**src/rtl/aes_spi_slave_if_if.sv**
```systemverilog
// rtl/aes_spi_slave_if_if.sv - SPI link and AES core handshake bundle for aes_spi_slave_if.
interface aes_spi_slave_if_if #(
  parameter int DATA_W = 128
);
  logic              CS;
  logic              SDI;
  logic              SDO;
  logic              sdo_valid;
  logic              frame_done;
  logic              err;
  logic              core_start;
  logic [DATA_W-1:0] core_block;
  logic [DATA_W-1:0] core_result;
  logic              core_done;

  modport slave (
    input  CS, SDI, core_result, core_done,
    output SDO, sdo_valid, frame_done, err, core_start, core_block
  );

  modport master (
    output CS, SDI, core_result, core_done,
    input  SDO, sdo_valid, frame_done, err, core_start, core_block
  );
endinterface

```
**src/rtl/aes_spi_slave_if.sv**
```systemverilog
// rtl/aes_spi_slave_if.sv - SPI responder: shift a block in, run it through the AES core, shift the result out.
module aes_spi_slave_if #(
  parameter int DATA_W  = 128,
  parameter int TIMEOUT = 64
) (
  input logic                 clk,
  input logic                 rst,
  aes_spi_slave_if_if.slave   bus
);
  localparam int CW = $clog2(DATA_W);
  localparam int TW = $clog2(TIMEOUT);
  localparam logic [CW-1:0] LAST_BIT = CW'(DATA_W - 1);
  localparam logic [TW-1:0] LAST_TO  = TW'(TIMEOUT - 1);

  typedef enum logic [2:0] {IDLE, RECV, START, WAIT, SEND} state_t;

  state_t              state;
  logic [CW-1:0]       bit_cnt;
  logic [TW-1:0]       to_cnt;
  // Shift registers hold only the bits not yet on the wire, so every bit is consumed.
  logic [DATA_W-2:0]   shift_in;
  logic [DATA_W-2:0]   shift_out;
  logic [DATA_W-1:0]   in_next;
  logic [DATA_W-1:0]   out_next;
  logic                sdo_q;
  logic                sdo_valid_q;
  logic                frame_done_q;
  logic                err_q;
  logic                core_start_q;
  logic [DATA_W-1:0]   core_block_q;

  assign in_next  = {shift_in, bus.SDI};
  assign out_next = {shift_out, 1'b0};

  always_ff @(posedge clk) begin
    if (rst) begin
      state        <= IDLE;
      bit_cnt      <= '0;
      to_cnt       <= '0;
      shift_in     <= '0;
      shift_out    <= '0;
      sdo_q        <= 1'b0;
      sdo_valid_q  <= 1'b0;
      frame_done_q <= 1'b0;
      err_q        <= 1'b0;
      core_start_q <= 1'b0;
      core_block_q <= '0;
    end else begin
      core_start_q <= 1'b0;
      frame_done_q <= 1'b0;
      err_q        <= 1'b0;
      case (state)
        IDLE: begin
          if (bus.CS) begin
            shift_in <= in_next[DATA_W-2:0];
            bit_cnt  <= CW'(1);
            state    <= RECV;
          end
        end
        RECV: begin
          if (!bus.CS) begin
            bit_cnt <= '0;
            state   <= IDLE;
          end else begin
            shift_in <= in_next[DATA_W-2:0];
            if (bit_cnt == LAST_BIT) begin
              // Block and start become visible together so the core sees a complete block.
              core_block_q <= in_next;
              core_start_q <= 1'b1;
              state        <= START;
            end else begin
              bit_cnt <= bit_cnt + CW'(1);
            end
          end
        end
        START: begin
          to_cnt  <= '0;
          bit_cnt <= '0;
          state   <= WAIT;
        end
        WAIT: begin
          if (bus.core_done) begin
            shift_out   <= bus.core_result[DATA_W-2:0];
            sdo_q       <= bus.core_result[DATA_W-1];
            sdo_valid_q <= 1'b1;
            bit_cnt     <= '0;
            state       <= SEND;
          end else if (to_cnt == LAST_TO) begin
            err_q <= 1'b1;
            state <= IDLE;
          end else begin
            to_cnt <= to_cnt + TW'(1);
          end
        end
        SEND: begin
          if (bit_cnt == LAST_BIT) begin
            sdo_q        <= 1'b0;
            sdo_valid_q  <= 1'b0;
            frame_done_q <= 1'b1;
            bit_cnt      <= '0;
            state        <= IDLE;
          end else begin
            sdo_q     <= out_next[DATA_W-1];
            shift_out <= out_next[DATA_W-2:0];
            bit_cnt   <= bit_cnt + CW'(1);
          end
        end
        default: state <= IDLE;
      endcase
    end
  end

  assign bus.SDO        = sdo_q;
  assign bus.sdo_valid  = sdo_valid_q;
  assign bus.frame_done = frame_done_q;
  assign bus.err        = err_q;
  assign bus.core_start = core_start_q;
  assign bus.core_block = core_block_q;
endmodule

```
**src/flat_wrapper.sv**
```systemverilog
// flat-port wrapper written by rule: the top's interface ports become plain ports
module aes_spi_slave_if_flat 
#(
  parameter int DATA_W  = 128,
  parameter int TIMEOUT = 64
)
  (clk, rst, bus_CS, bus_SDI, bus_core_result, bus_core_done, bus_SDO, bus_sdo_valid, bus_frame_done, bus_err, bus_core_start, bus_core_block);
  aes_spi_slave_if_if #(.DATA_W(DATA_W)) bus_i ();
  input logic clk;
  input logic rst;
  input wire logic [$bits(bus_i.CS)-1:0] bus_CS;
  input wire logic [$bits(bus_i.SDI)-1:0] bus_SDI;
  input wire logic [$bits(bus_i.core_result)-1:0] bus_core_result;
  input wire logic [$bits(bus_i.core_done)-1:0] bus_core_done;
  output wire logic [$bits(bus_i.SDO)-1:0] bus_SDO;
  output wire logic [$bits(bus_i.sdo_valid)-1:0] bus_sdo_valid;
  output wire logic [$bits(bus_i.frame_done)-1:0] bus_frame_done;
  output wire logic [$bits(bus_i.err)-1:0] bus_err;
  output wire logic [$bits(bus_i.core_start)-1:0] bus_core_start;
  output wire logic [$bits(bus_i.core_block)-1:0] bus_core_block;
  assign bus_i.CS = bus_CS;
  assign bus_i.SDI = bus_SDI;
  assign bus_i.core_result = bus_core_result;
  assign bus_i.core_done = bus_core_done;
  assign bus_SDO = bus_i.SDO;
  assign bus_sdo_valid = bus_i.sdo_valid;
  assign bus_frame_done = bus_i.frame_done;
  assign bus_err = bus_i.err;
  assign bus_core_start = bus_i.core_start;
  assign bus_core_block = bus_i.core_block;
  aes_spi_slave_if #(.DATA_W(DATA_W), .TIMEOUT(TIMEOUT)) u_core (.clk(clk), .rst(rst), .bus(bus_i));
endmodule
```
**config.mk**
```make
export PLATFORM = ihp-sg13g2
export DESIGN_NAME = aes_spi_slave_if_flat
export DESIGN_NICKNAME = d
export VERILOG_FILES = /design/src/rtl/aes_spi_slave_if_if.sv /design/src/rtl/aes_spi_slave_if.sv /design/src/flat_wrapper.sv
export SDC_FILE = /design/constraint.sdc
export NUM_CORES = 1
export LEC_CHECK = 0
export BUFFER_PORTS_ARGS = -buffer_cell sg13g2_buf_2
export CAP_MARGIN = 25
export CORE_MARGIN = 22
export CORE_UTILIZATION = 40
export DETAILED_ROUTE_END_ITERATION = 8
export PLACE_DENSITY = 0.69
export SETUP_SLACK_MARGIN = 0.05
export SYNTH_ARGS = -nofsm -noshare
export SYNTH_HDL_FRONTEND = slang
export SYNTH_SLANG_ARGS = --single-unit
```
**constraint.sdc**
```tcl
create_clock -name clk -period 1.9 [get_ports clk]
set_input_delay 0.38 -clock clk [delete_from_list [all_inputs] [get_ports clk]]
set_output_delay 0.38 -clock clk [all_outputs]
set_load 0.005 [all_outputs]
```
==> impl_metrics.env, run 1 <==
export IMPL_status="completed"
export IMPL_yosysUniqueCellTypes=36
export IMPL_fillers=5254
export IMPL_yosys_top_cells_area="dfrbpq_1, nand2_1, mux2_1"
export IMPL_start_util_pct=40.1
export IMPL_avgSynthCellArea_um2=18.8
export IMPL_remaining_drc_errors=0
export IMPL_cp_end_kind="register"
export IMPL_grt_remaining_overflow=0
export IMPL_slew_viol_final=0
export IMPL_setup_viol=0
export IMPL_ios=266
export IMPL_worst_path_max_fanout=8
export IMPL_startpoint_type="register"
export IMPL_leakage_nw=3170
export IMPL_post_cts_setup_buffers=0
export IMPL_antenna_left=0
export IMPL_layout_commonest_cell="nand2_1"
export IMPL_crit_chain="and4_1 -> nand4_1 -> a21oi_2 -> buf_4 -> buf_2 -> nor2_1 -> nor3_2"
export IMPL_drive_gt1_share_pct=27.3
export IMPL_skew_ns=0.00823
export IMPL_peakVddDrop_uv=15000
export IMPL_first_iter_violations=648
export IMPL_cts_tree="done"
export IMPL_cp_slowest_stage_delay_ns=0.34
export IMPL_slew_headroom_pct=84.8
export IMPL_antenna_cells=0
export IMPL_viasPerCell=5.29
export IMPL_fin_crit_sh_pct=84.1
export IMPL_fin_crit_ns=1.60
export IMPL_hold_viol=0
export IMPL_clk_pin_slew_ns=0.03
export IMPL_max_freq_mhz=626
export IMPL_clock_sinks=403
export IMPL_grt_max_degree=9
export IMPL_holdPathStages=3
export IMPL_cts_made_buffers=60
export IMPL_coreArea_mm2=0.0916
export IMPL_stdcell_area_mm2=0.0447
export IMPL_port_buffers=265
export IMPL_synth_largest_area_cell="dfrbpq_1"
export IMPL_synth_top_cell_area_share_pct=53.7
export IMPL_grt_pass1_vias=15900
export IMPL_r2r_cells=7
export IMPL_num_rows=80
export IMPL_slowest_stage="a21oi_2"
export IMPL_cts_hold_buffers=0
export IMPL_ys_seq_elements=403
export IMPL_metal2Wirelength_um=39500
export IMPL_wl_per_cell_um=24.7
export IMPL_htreeDepth=3
export IMPL_min_path_type="in2reg"
export IMPL_taps=0
export IMPL_critical_path_arrival_ns=1.76
export IMPL_p_per_area_mw_per_mm2=454
export IMPL_grt_usage_pct=7.37
export IMPL_critPathKind="reg2reg"
export IMPL_syn_area_mm2=0.0368
export IMPL_clock_latency_ns=0.29
export IMPL_die_x_um=347
export IMPL_cts_resized=0
export IMPL_wl_metal3_um=28900
export IMPL_place_area_mm2=0.0417
export IMPL_yosys_warnings=1
export IMPL_nets=2917
export IMPL_max_cap_viol_count=0
export IMPL_holdWs_ns=0.285
export IMPL_first_pass_iters=4
export IMPL_hpwl_um=54500
export IMPL_layout_area_seq_mm2=0.0197
export IMPL_fin_setup_tns_ns=0
export IMPL_drv_fanout=0
export IMPL_rsz0062_at_grt="no"
export IMPL_multi_input_area_mm2=0.0143
export IMPL_place_congestion=0.538
export IMPL_area_growth_pct=21.6
export IMPL_yosysSeqAreaShare_pct=53.7
export IMPL_drt_wl_total_um=68900
export IMPL_layout_common_cells="nand2_1, dfrbpq_1, tiehi"
export IMPL_synthCells=1953
export IMPL_cts_buffer_depth=3
export IMPL_via_count=14800
export IMPL_cts_root_buf="buf_16"
export IMPL_required_ns=2.06
export IMPL_fp_dieH_um=347
export IMPL_die_area_mm2=0.120
export IMPL_dr_wl_metal4_um=556
export IMPL_grt_pass1_wl_um=108000
export IMPL_antenna_found_initial=0
export IMPL_worst_pin_slew_ns=0.380
final cells by class:
type | count | share of cell area (%)
clock buffer | 66 | 6.70
tie | 403 | 6.54
inverter | 8 | 0.101
sequential | 403 | 44.2
multi-input combinational | 1383 | 32.1
timing repair buffer | 525 | 10.4
cells by family after synthesis:
group,count (synthesis),synth area share (%)
simple gates,963,23.9
mux,129,6.37
flops,403,53.7
other cells,1,0.0197
compound gates,291,8.73
buf+inv,166,7.26
power breakdown:
part / internal, mW / switching (mW) / total (mW)
registers: 11.7 / 0.0495 / 11.7
clock network: 5.04 / 2.57 / 7.62
logic: 0.372 / 0.604 / 0.976
state kept, by name (all words and copies together), names as in the netlist:
name / count
u_core.bus.err: 1
u_core.state: 3
u_core.to_cnt: 6
u_core.bus.sdo_valid: 1
u_core.shift_in: 127
u_core.bus.core_block: 128
u_core.shift_out: 127
u_core.bus.core_start: 1
u_core.bit_cnt: 7
u_core.bus.frame_done: 1
u_core.bus.SDO: 1
through the flow:
stage	power [mW]	utilization [%]	worst slack (ns)	instances
floorplan	12.5	-	0.628	2355
global placement	12.7	45.5	0.0931	2722
detailed placement	12.8	45.5	0.0680	2722
CTS	20.4	48.8	0.273	2788
global route	20.8	48.8	0.116	2788
finish	20.3	48.8	0.302	2788
worst paths after layout:
kind / from / to / slack [ns]
setup / recovery: u_core.bit_cnt[1] / u_core.shift_out[86] / 0.30
hold / removal: bus_SDI / u_core.bus.core_block[0] / 0.28
setup reg to reg: u_core.bit_cnt[1] / u_core.shift_out[86] / 0.30
hold reg to reg: u_core.bus.core_block[37] / u_core.bus.core_block[37] / 0.29
synth_stat cells, drive strengths merged:
cell and number:
or4 1, a221oi 1, a21oi 270, nand3b 1, and2 4, and4 4, nand2b 2, inv 8
a22oi 4, mux2 129, nor2 270, buf 158, dfrbpq 403, nand2 517, and3 7, a21o 1
nand4 5, or2 3, or3 4, nor2b 6, nand3 5, o21ai 15, nor3 133, nor4 1
tiehi 1
per-layer routing:
layer	GRT usage [%]	up-vias	share of wire, %
Metal5	0	-	0
Metal4	0	0	0.81
Metal2	19.0	6623	57
Metal1	-	8026	-
Metal3	11.2	113	42
critical path, delay by kind of cell (launching register included):
kind	cells	cell delay, ns
DFF	1	0.24
and+or+nand+nor	4	0.54
AOI/OAI and AO/OA	1	0.34
buffers and inverters	2	0.34
No activity file was read; power rests on OpenSTA's default activity.
==> run 2: changes to the inputs <==
ABC_AREA = 1   (was unset)
clock period = 1.58 ns   (was 1.9 ns; I/O delays follow)
==> impl_metrics.env, run 2 <==
export IMPL_status="completed"
export IMPL_area_growth_pct=27.4
export IMPL_synth_ff_type="dfrbpq_1"
export IMPL_grt_usage_pct=7.68
export IMPL_grt_pass1_wl_um=100000
export IMPL_fillers=4549
export IMPL_utilization_pct=51.5
export IMPL_critical_path_arrival_ns=1.58
export IMPL_stdcell_area_mm2=0.0417
export IMPL_die_area_mm2=0.109
export IMPL_clock_latency_ns=0.28
export IMPL_place_area_mm2=0.0386
export IMPL_drv_fanout=0
export IMPL_rsz0062_at_grt="no"
export IMPL_power_frac_clock_pct=36.8
export IMPL_leakage_nw=2700
export IMPL_synth_largest_area_cell="dfrbpq_1"
export IMPL_clk_pin_slew_ns=0.03
export IMPL_synthXorXnorAreaFrac_pct=0.266
export IMPL_avgSynthCellArea_um2=17.8
export IMPL_startpoint_type="register"
export IMPL_switching_share_pct=15.7
export IMPL_yosys_warnings=1
export IMPL_fin_crit_ns=1.42
export IMPL_cp_end_kind="register"
export IMPL_worst_pin_slew_ns=0.302
export IMPL_fp_dieH_um=330
export IMPL_antenna_found_initial=0
export IMPL_wl_per_cell_um=23.9
export IMPL_antenna_left=0
export IMPL_nets=2837
export IMPL_coreArea_mm2=0.0810
export IMPL_synthCells=1838
export IMPL_max_freq_mhz=707
export IMPL_layout_area_seq_mm2=0.0197
export IMPL_drt_wl_total_um=64900
export IMPL_cts_buffer_depth=3
export IMPL_internal_power_mw=20.8
export IMPL_synth_compound_area_share_pct=25.3
export IMPL_antenna_cells=0
export IMPL_grt_pass1_vias=15100
export IMPL_p_comb_share_pct=4.6
export IMPL_peakVddDrop_uv=9610
export IMPL_layout_commonest_cell="a21oi_1"
export IMPL_hold_viol=0
export IMPL_ios=266
export IMPL_port_buffers=265
export IMPL_switchingPower_mw=3.89
export IMPL_r2r_cells=14
export IMPL_yosysSeqAreaShare_pct=60.4
export IMPL_start_util_pct=40.4
export IMPL_multi_input_area_mm2=0.0102
export IMPL_place_congestion=0.557
export IMPL_grt_remaining_overflow=0
export IMPL_min_path_type="in2reg"
export IMPL_synth_most_common_cell="a21oi_1"
export IMPL_worst_path_max_fanout=4
export IMPL_slew_viol_final=0
export IMPL_max_cap_viol_count=0
export IMPL_synth_top_cell_area_share_pct=60.4
export IMPL_hpwl_um=51600
export IMPL_synth_common_cells="a21oi_1, dfrbpq_1, o21ai_1"
export IMPL_first_iter_violations=495
export IMPL_remaining_drc_errors=0
export IMPL_required_ns=1.74
export IMPL_power_mw=24.7
export IMPL_cts_root_buf="buf_16"
export IMPL_grt_max_degree=9
export IMPL_p_per_area_mw_per_mm2=593
export IMPL_fin_crit_sh_pct=89.6
export IMPL_seq_power_share_pct=58.5
export IMPL_layout_common_cells="a21oi_1, dfrbpq_1, tiehi"
export IMPL_slew_headroom_pct=88.0
export IMPL_synth_comb_area_leader="compound AO/OA/AOI/OAI gates"
export IMPL_yosys_top_cells_area="dfrbpq_1, a21oi_1, o21ai_1"
export IMPL_yosysUniqueCellTypes=26
export IMPL_critPathKind="reg2reg"
export IMPL_taps=0
export IMPL_drive_gt1_share_pct=15.2
export IMPL_holdWs_ns=0.178
export IMPL_via_count=14400
export IMPL_ys_seq_elements=403
export IMPL_yosys_area_share_simple_pct=5.61
export IMPL_num_rows=75
export IMPL_clock_sinks=403
export IMPL_holdPathStages=2
export IMPL_cts_tree="done"
export IMPL_cts_made_buffers=60
export IMPL_htreeDepth=3
export IMPL_die_x_um=330
export IMPL_fin_setup_tns_ns=0
export IMPL_setup_viol=0
export IMPL_skew_ns=0.00712
export IMPL_synth_mux_area_share_pct=0
export IMPL_syn_area_mm2=0.0327
export IMPL_viasPerCell=5.33
export IMPL_first_pass_iters=4
export IMPL_largest_register_ff_count=128
## run 2: changes by cell type in the layout (fill, tap and decap cells not counted), sizes merged, moves of 7 or more
cell   previous run  this run
a21oi           270       525
and3              7         0
buf             591       631
inv               8       143
mux2            129         0
nand2           517        41
nor2            270        18
nor2b             6       130
nor3            133         6
o21ai            15       387
## run 2: per-layer routing
| layer | wire (um) | track usage, % | vias up |
|---|---|---|---|
| Metal1 | - | - | 7954 |
| Metal2 | 33600 | 18.0 | 6334 |
| Metal3 | 30600 | 13.2 | 138 |
| Metal4 | 624 | 0 | 0 |
| Metal5 | 0 | 0 | - |
## run 2: logic make-up (layout without fill, tap and decap cells)
group / after synthesis / count (layout)
AOI/OAI and AO/OA: 913 / 913
xor gates and xnor gates: 6 / 6
buffers and inverters: 306 / 774
DFF: 403 / 403
other: 1 / 403
and+or+nand+nor: 209 / 209
## run 2: stage by stage
step / instances / worst slack [ns]
4_1_cts: 2706 / 0.0544
6_report: 2708 / 0.165
3_5_place_dp: 2635 / 0.0675
3_3_place_gp: 2631 / 0.175
5_1_grt: 2708 / 0.0499
2_1_floorplan: 2240 / 0.483
## run 2: power by group through the flow
stage | Sequential [mW] | Combinational [mW] | Clock, mW
3_5_place_dp | 14.6 | 1.12 | 0
3_3_place_gp | 14.5 | 1.09 | 0
5_1_grt | 14.5 | 1.30 | 9.60
2_1_floorplan | 14.5 | 0.724 | 0
4_1_cts | 14.5 | 1.13 | 9.23
6_report | 14.5 | 1.14 | 9.10
## run 2: critical path, cell delays in order, from the launching register on
cell and delay [ns]:
dfrbpq_1 0.23, nand2_2 0.09, nor2b_2 0.07, nand3_1 0.08, buf_4 0.10, buf_1 0.06
buf_1 0.07, buf_1 0.07, buf_1 0.06, buf_1 0.06, buf_1 0.11, a21oi_2 0.11
nand2_1 0.06, nand2_1 0.04, nor2b_1 0.10
## run 2: path summary, 6_finish.rpt
check	from	end	slack (ns)
worst max-delay path	u_core.bit_cnt[0]	u_core.state[0]	0.16
worst min register to register	u_core.shift_in[39]	u_core.bus.core_block[40]	0.30
worst min-delay path	bus_core_done	u_core.bus.err	0.18
worst max register to register	u_core.bit_cnt[0]	u_core.state[0]	0.16
## run 2: timing repair
action	4_1_cts	5_1_grt
pin swaps	1	1
setup endpoints to repair	1	107
hold buffers	0	0
gates resized for setup	1	8
setup buffers	5	2
## run 2: cell type report
cell class,count,area share [%]
inverter,143,1.89
tie,403,7.02
multi-input combinational,1128,24.5
timing repair buffer,565,12.0
clock buffer,66,7.18
sequential,403,47.4
==> run 3: changes to the inputs <==
PLACE_DENSITY = unset   (was 0.69)
PLACE_DENSITY_LB_ADDON = 0.12   (was unset)
==> impl_metrics.env, run 3 (same netlist as run 2, synthesis figures left out) <==
export IMPL_htreeDepth=3
export IMPL_hpwl_um=50400
export IMPL_coreArea_mm2=0.0810
export IMPL_peakVddDrop_uv=6290
export IMPL_die_area_mm2=0.109
export IMPL_hold_viol=0
export IMPL_grt_pass1_vias=14900
export IMPL_wl_per_cell_um=23.3
export IMPL_slew_viol_final=0
export IMPL_slew_headroom_pct=87.3
export IMPL_switching_share_pct=15.8
export IMPL_stdcell_area_mm2=0.0419
export IMPL_antenna_found_initial=0
export IMPL_critical_path_arrival_ns=1.56
export IMPL_ios=266
export IMPL_p_per_area_mw_per_mm2=590
export IMPL_grt_remaining_overflow=0
export IMPL_start_util_pct=40.4
export IMPL_fp_dieH_um=330
export IMPL_critPathBufInv=6
export IMPL_drv_fanout=0
export IMPL_taps=0
export IMPL_drive_gt1_share_pct=16.1
export IMPL_fillers=4594
export IMPL_first_pass_iters=4
export IMPL_place_congestion=0.535
export IMPL_rsz0062_at_grt="no"
export IMPL_grt_pass1_wl_um=97100
export IMPL_setup_viol=0
export IMPL_cts_tree="done"
export IMPL_clock_sinks=403
export IMPL_dp_cells=2642
export IMPL_port_buffers=265
export IMPL_p_comb_share_pct=4.6
export IMPL_worst_pin_slew_ns=0.318
export IMPL_cts_buffer_depth=3
export IMPL_internal_power_mw=20.8
export IMPL_stdcell_count=2713
export IMPL_cts_made_buffers=60
export IMPL_largest_register_ff_count=128
export IMPL_num_rows=75
export IMPL_place_area_mm2=0.0388
export IMPL_worst_path_max_fanout=8
export IMPL_die_x_um=330
export IMPL_cts_root_buf="buf_16"
export IMPL_fin_setup_tns_ns=0
export IMPL_cp_slowest_stage_delay_ns=0.20
export IMPL_critPathKind="reg2reg"
export IMPL_nets=2842
export IMPL_utilization_pct=51.7
export IMPL_remaining_drc_errors=0
export IMPL_fin_crit_sh_pct=88.7
export IMPL_skew_ns=0.00812
export IMPL_power_frac_clock_pct=36.9
export IMPL_power_mw=24.7
export IMPL_fin_crit_ns=1.40
export IMPL_status="completed"
export IMPL_max_freq_mhz=713
export IMPL_first_iter_violations=422
export IMPL_startpoint_type="register"
export IMPL_antenna_left=0
export IMPL_antenna_cells=0
export IMPL_viasPerCell=5.21
export IMPL_cp_end_kind="register"
export IMPL_cts_hold_buffers=0
export IMPL_area_growth_pct=28.0
export IMPL_seq_power_share_pct=58.4
export IMPL_grt_usage_pct=7.47
export IMPL_min_path_type="in2reg"
export IMPL_cpLargestDelayFamily="buffers and inverters"
export IMPL_leakage_nw=2680
export IMPL_switchingPower_mw=3.90
export IMPL_via_count=14100
export IMPL_drt_wl_total_um=63100
export IMPL_grt_max_degree=9
export IMPL_layout_common_cells="a21oi_1, tiehi, dfrbpq_1"
export IMPL_required_ns=1.73
export IMPL_max_cap_viol_count=0
export IMPL_layout_commonest_cell="a21oi_1"
export IMPL_clock_latency_ns=0.29
export IMPL_clk_pin_slew_ns=0.02
export IMPL_slowest_stage="dfrbpq_2"
export IMPL_crit_chain="nand2_2 -> nor2b_2 -> nand3_1 -> buf_1 -> nor2_2 -> buf_8 -> buf_16 -> buf_8 -> buf_2 -> buf_2 -> o21ai_1 -> a21oi_1"
-- run 3: cell count changes in the layout (fill, tap and decap cells not counted), sizes merged --
cell,change
buf,+5
-- run 3: final cells by class --
cell class | instances | area, um2 | area share, %
Clock buffer | 66 | 2990 | 7.15
Inverter | 143 | 787 | 1.88
Multi-Input combinational cell | 1128 | 10200 | 24.4
Sequential cell | 403 | 19700 | 47.2
Tie cell | 403 | 2920 | 6.99
Timing Repair Buffer | 570 | 5210 | 12.4
-- run 3: worst min-delay path: stages --
cell and delay [ns]:
buf_2 0.06, inv_1 0.03, a21oi_1 0.05
-- run 3: layer usage --
| layer | global-route usage [%] | part of all wire [%] | wire length (um) |
|---|---|---|---|
| Metal5 | 0 | 0 | 0 |
| Metal4 | 0 | 0.60 | 381 |
| Metal2 | 17.7 | 52 | 33000 |
| Metal3 | 12.7 | 47 | 29700 |
-- run 3: worst paths after layout --
check                                    startpoint                   endpoint  slack (ns)  depth (start not counted)
worst max-delay path              u_core.bit_cnt[0]  u_core.bus.core_block[67]        0.18                         12
worst min-delay path                        bus_SDI   u_core.bus.core_block[0]        0.21                          3
worst max register to register    u_core.bit_cnt[0]  u_core.bus.core_block[67]        0.18                         12
worst min register to register  u_core.shift_in[10]  u_core.bus.core_block[11]        0.30                          2
-- run 3: power by group through the flow --
stage	Sequential (mW)	Combinational [mW]	Clock, mW
6_report	14.4	1.15	9.13
3_3_place_gp	14.6	1.13	0
4_1_cts	14.4	1.15	9.27
3_5_place_dp	14.6	1.14	0
5_1_grt	14.5	1.31	9.62
2_1_floorplan	14.5	0.724	0
-- run 3: metrics by stage --
step	worst slack, ns	hold slack [ns]
6_report	0.178	0.206
5_1_grt	0.0543	0.167
4_1_cts	0.0513	0.153
3_5_place_dp	0.00593	0.295
3_3_place_gp	0.166	0.292
2_1_floorplan	0.483	0.269
-- run 3: repair_timing --
item,CTS,global route
hold endpoints to repair,0,0
endpoints found under the setup margin,16,79
setup buffers,1,4
resized for setup,1,5
pin swaps,2,2
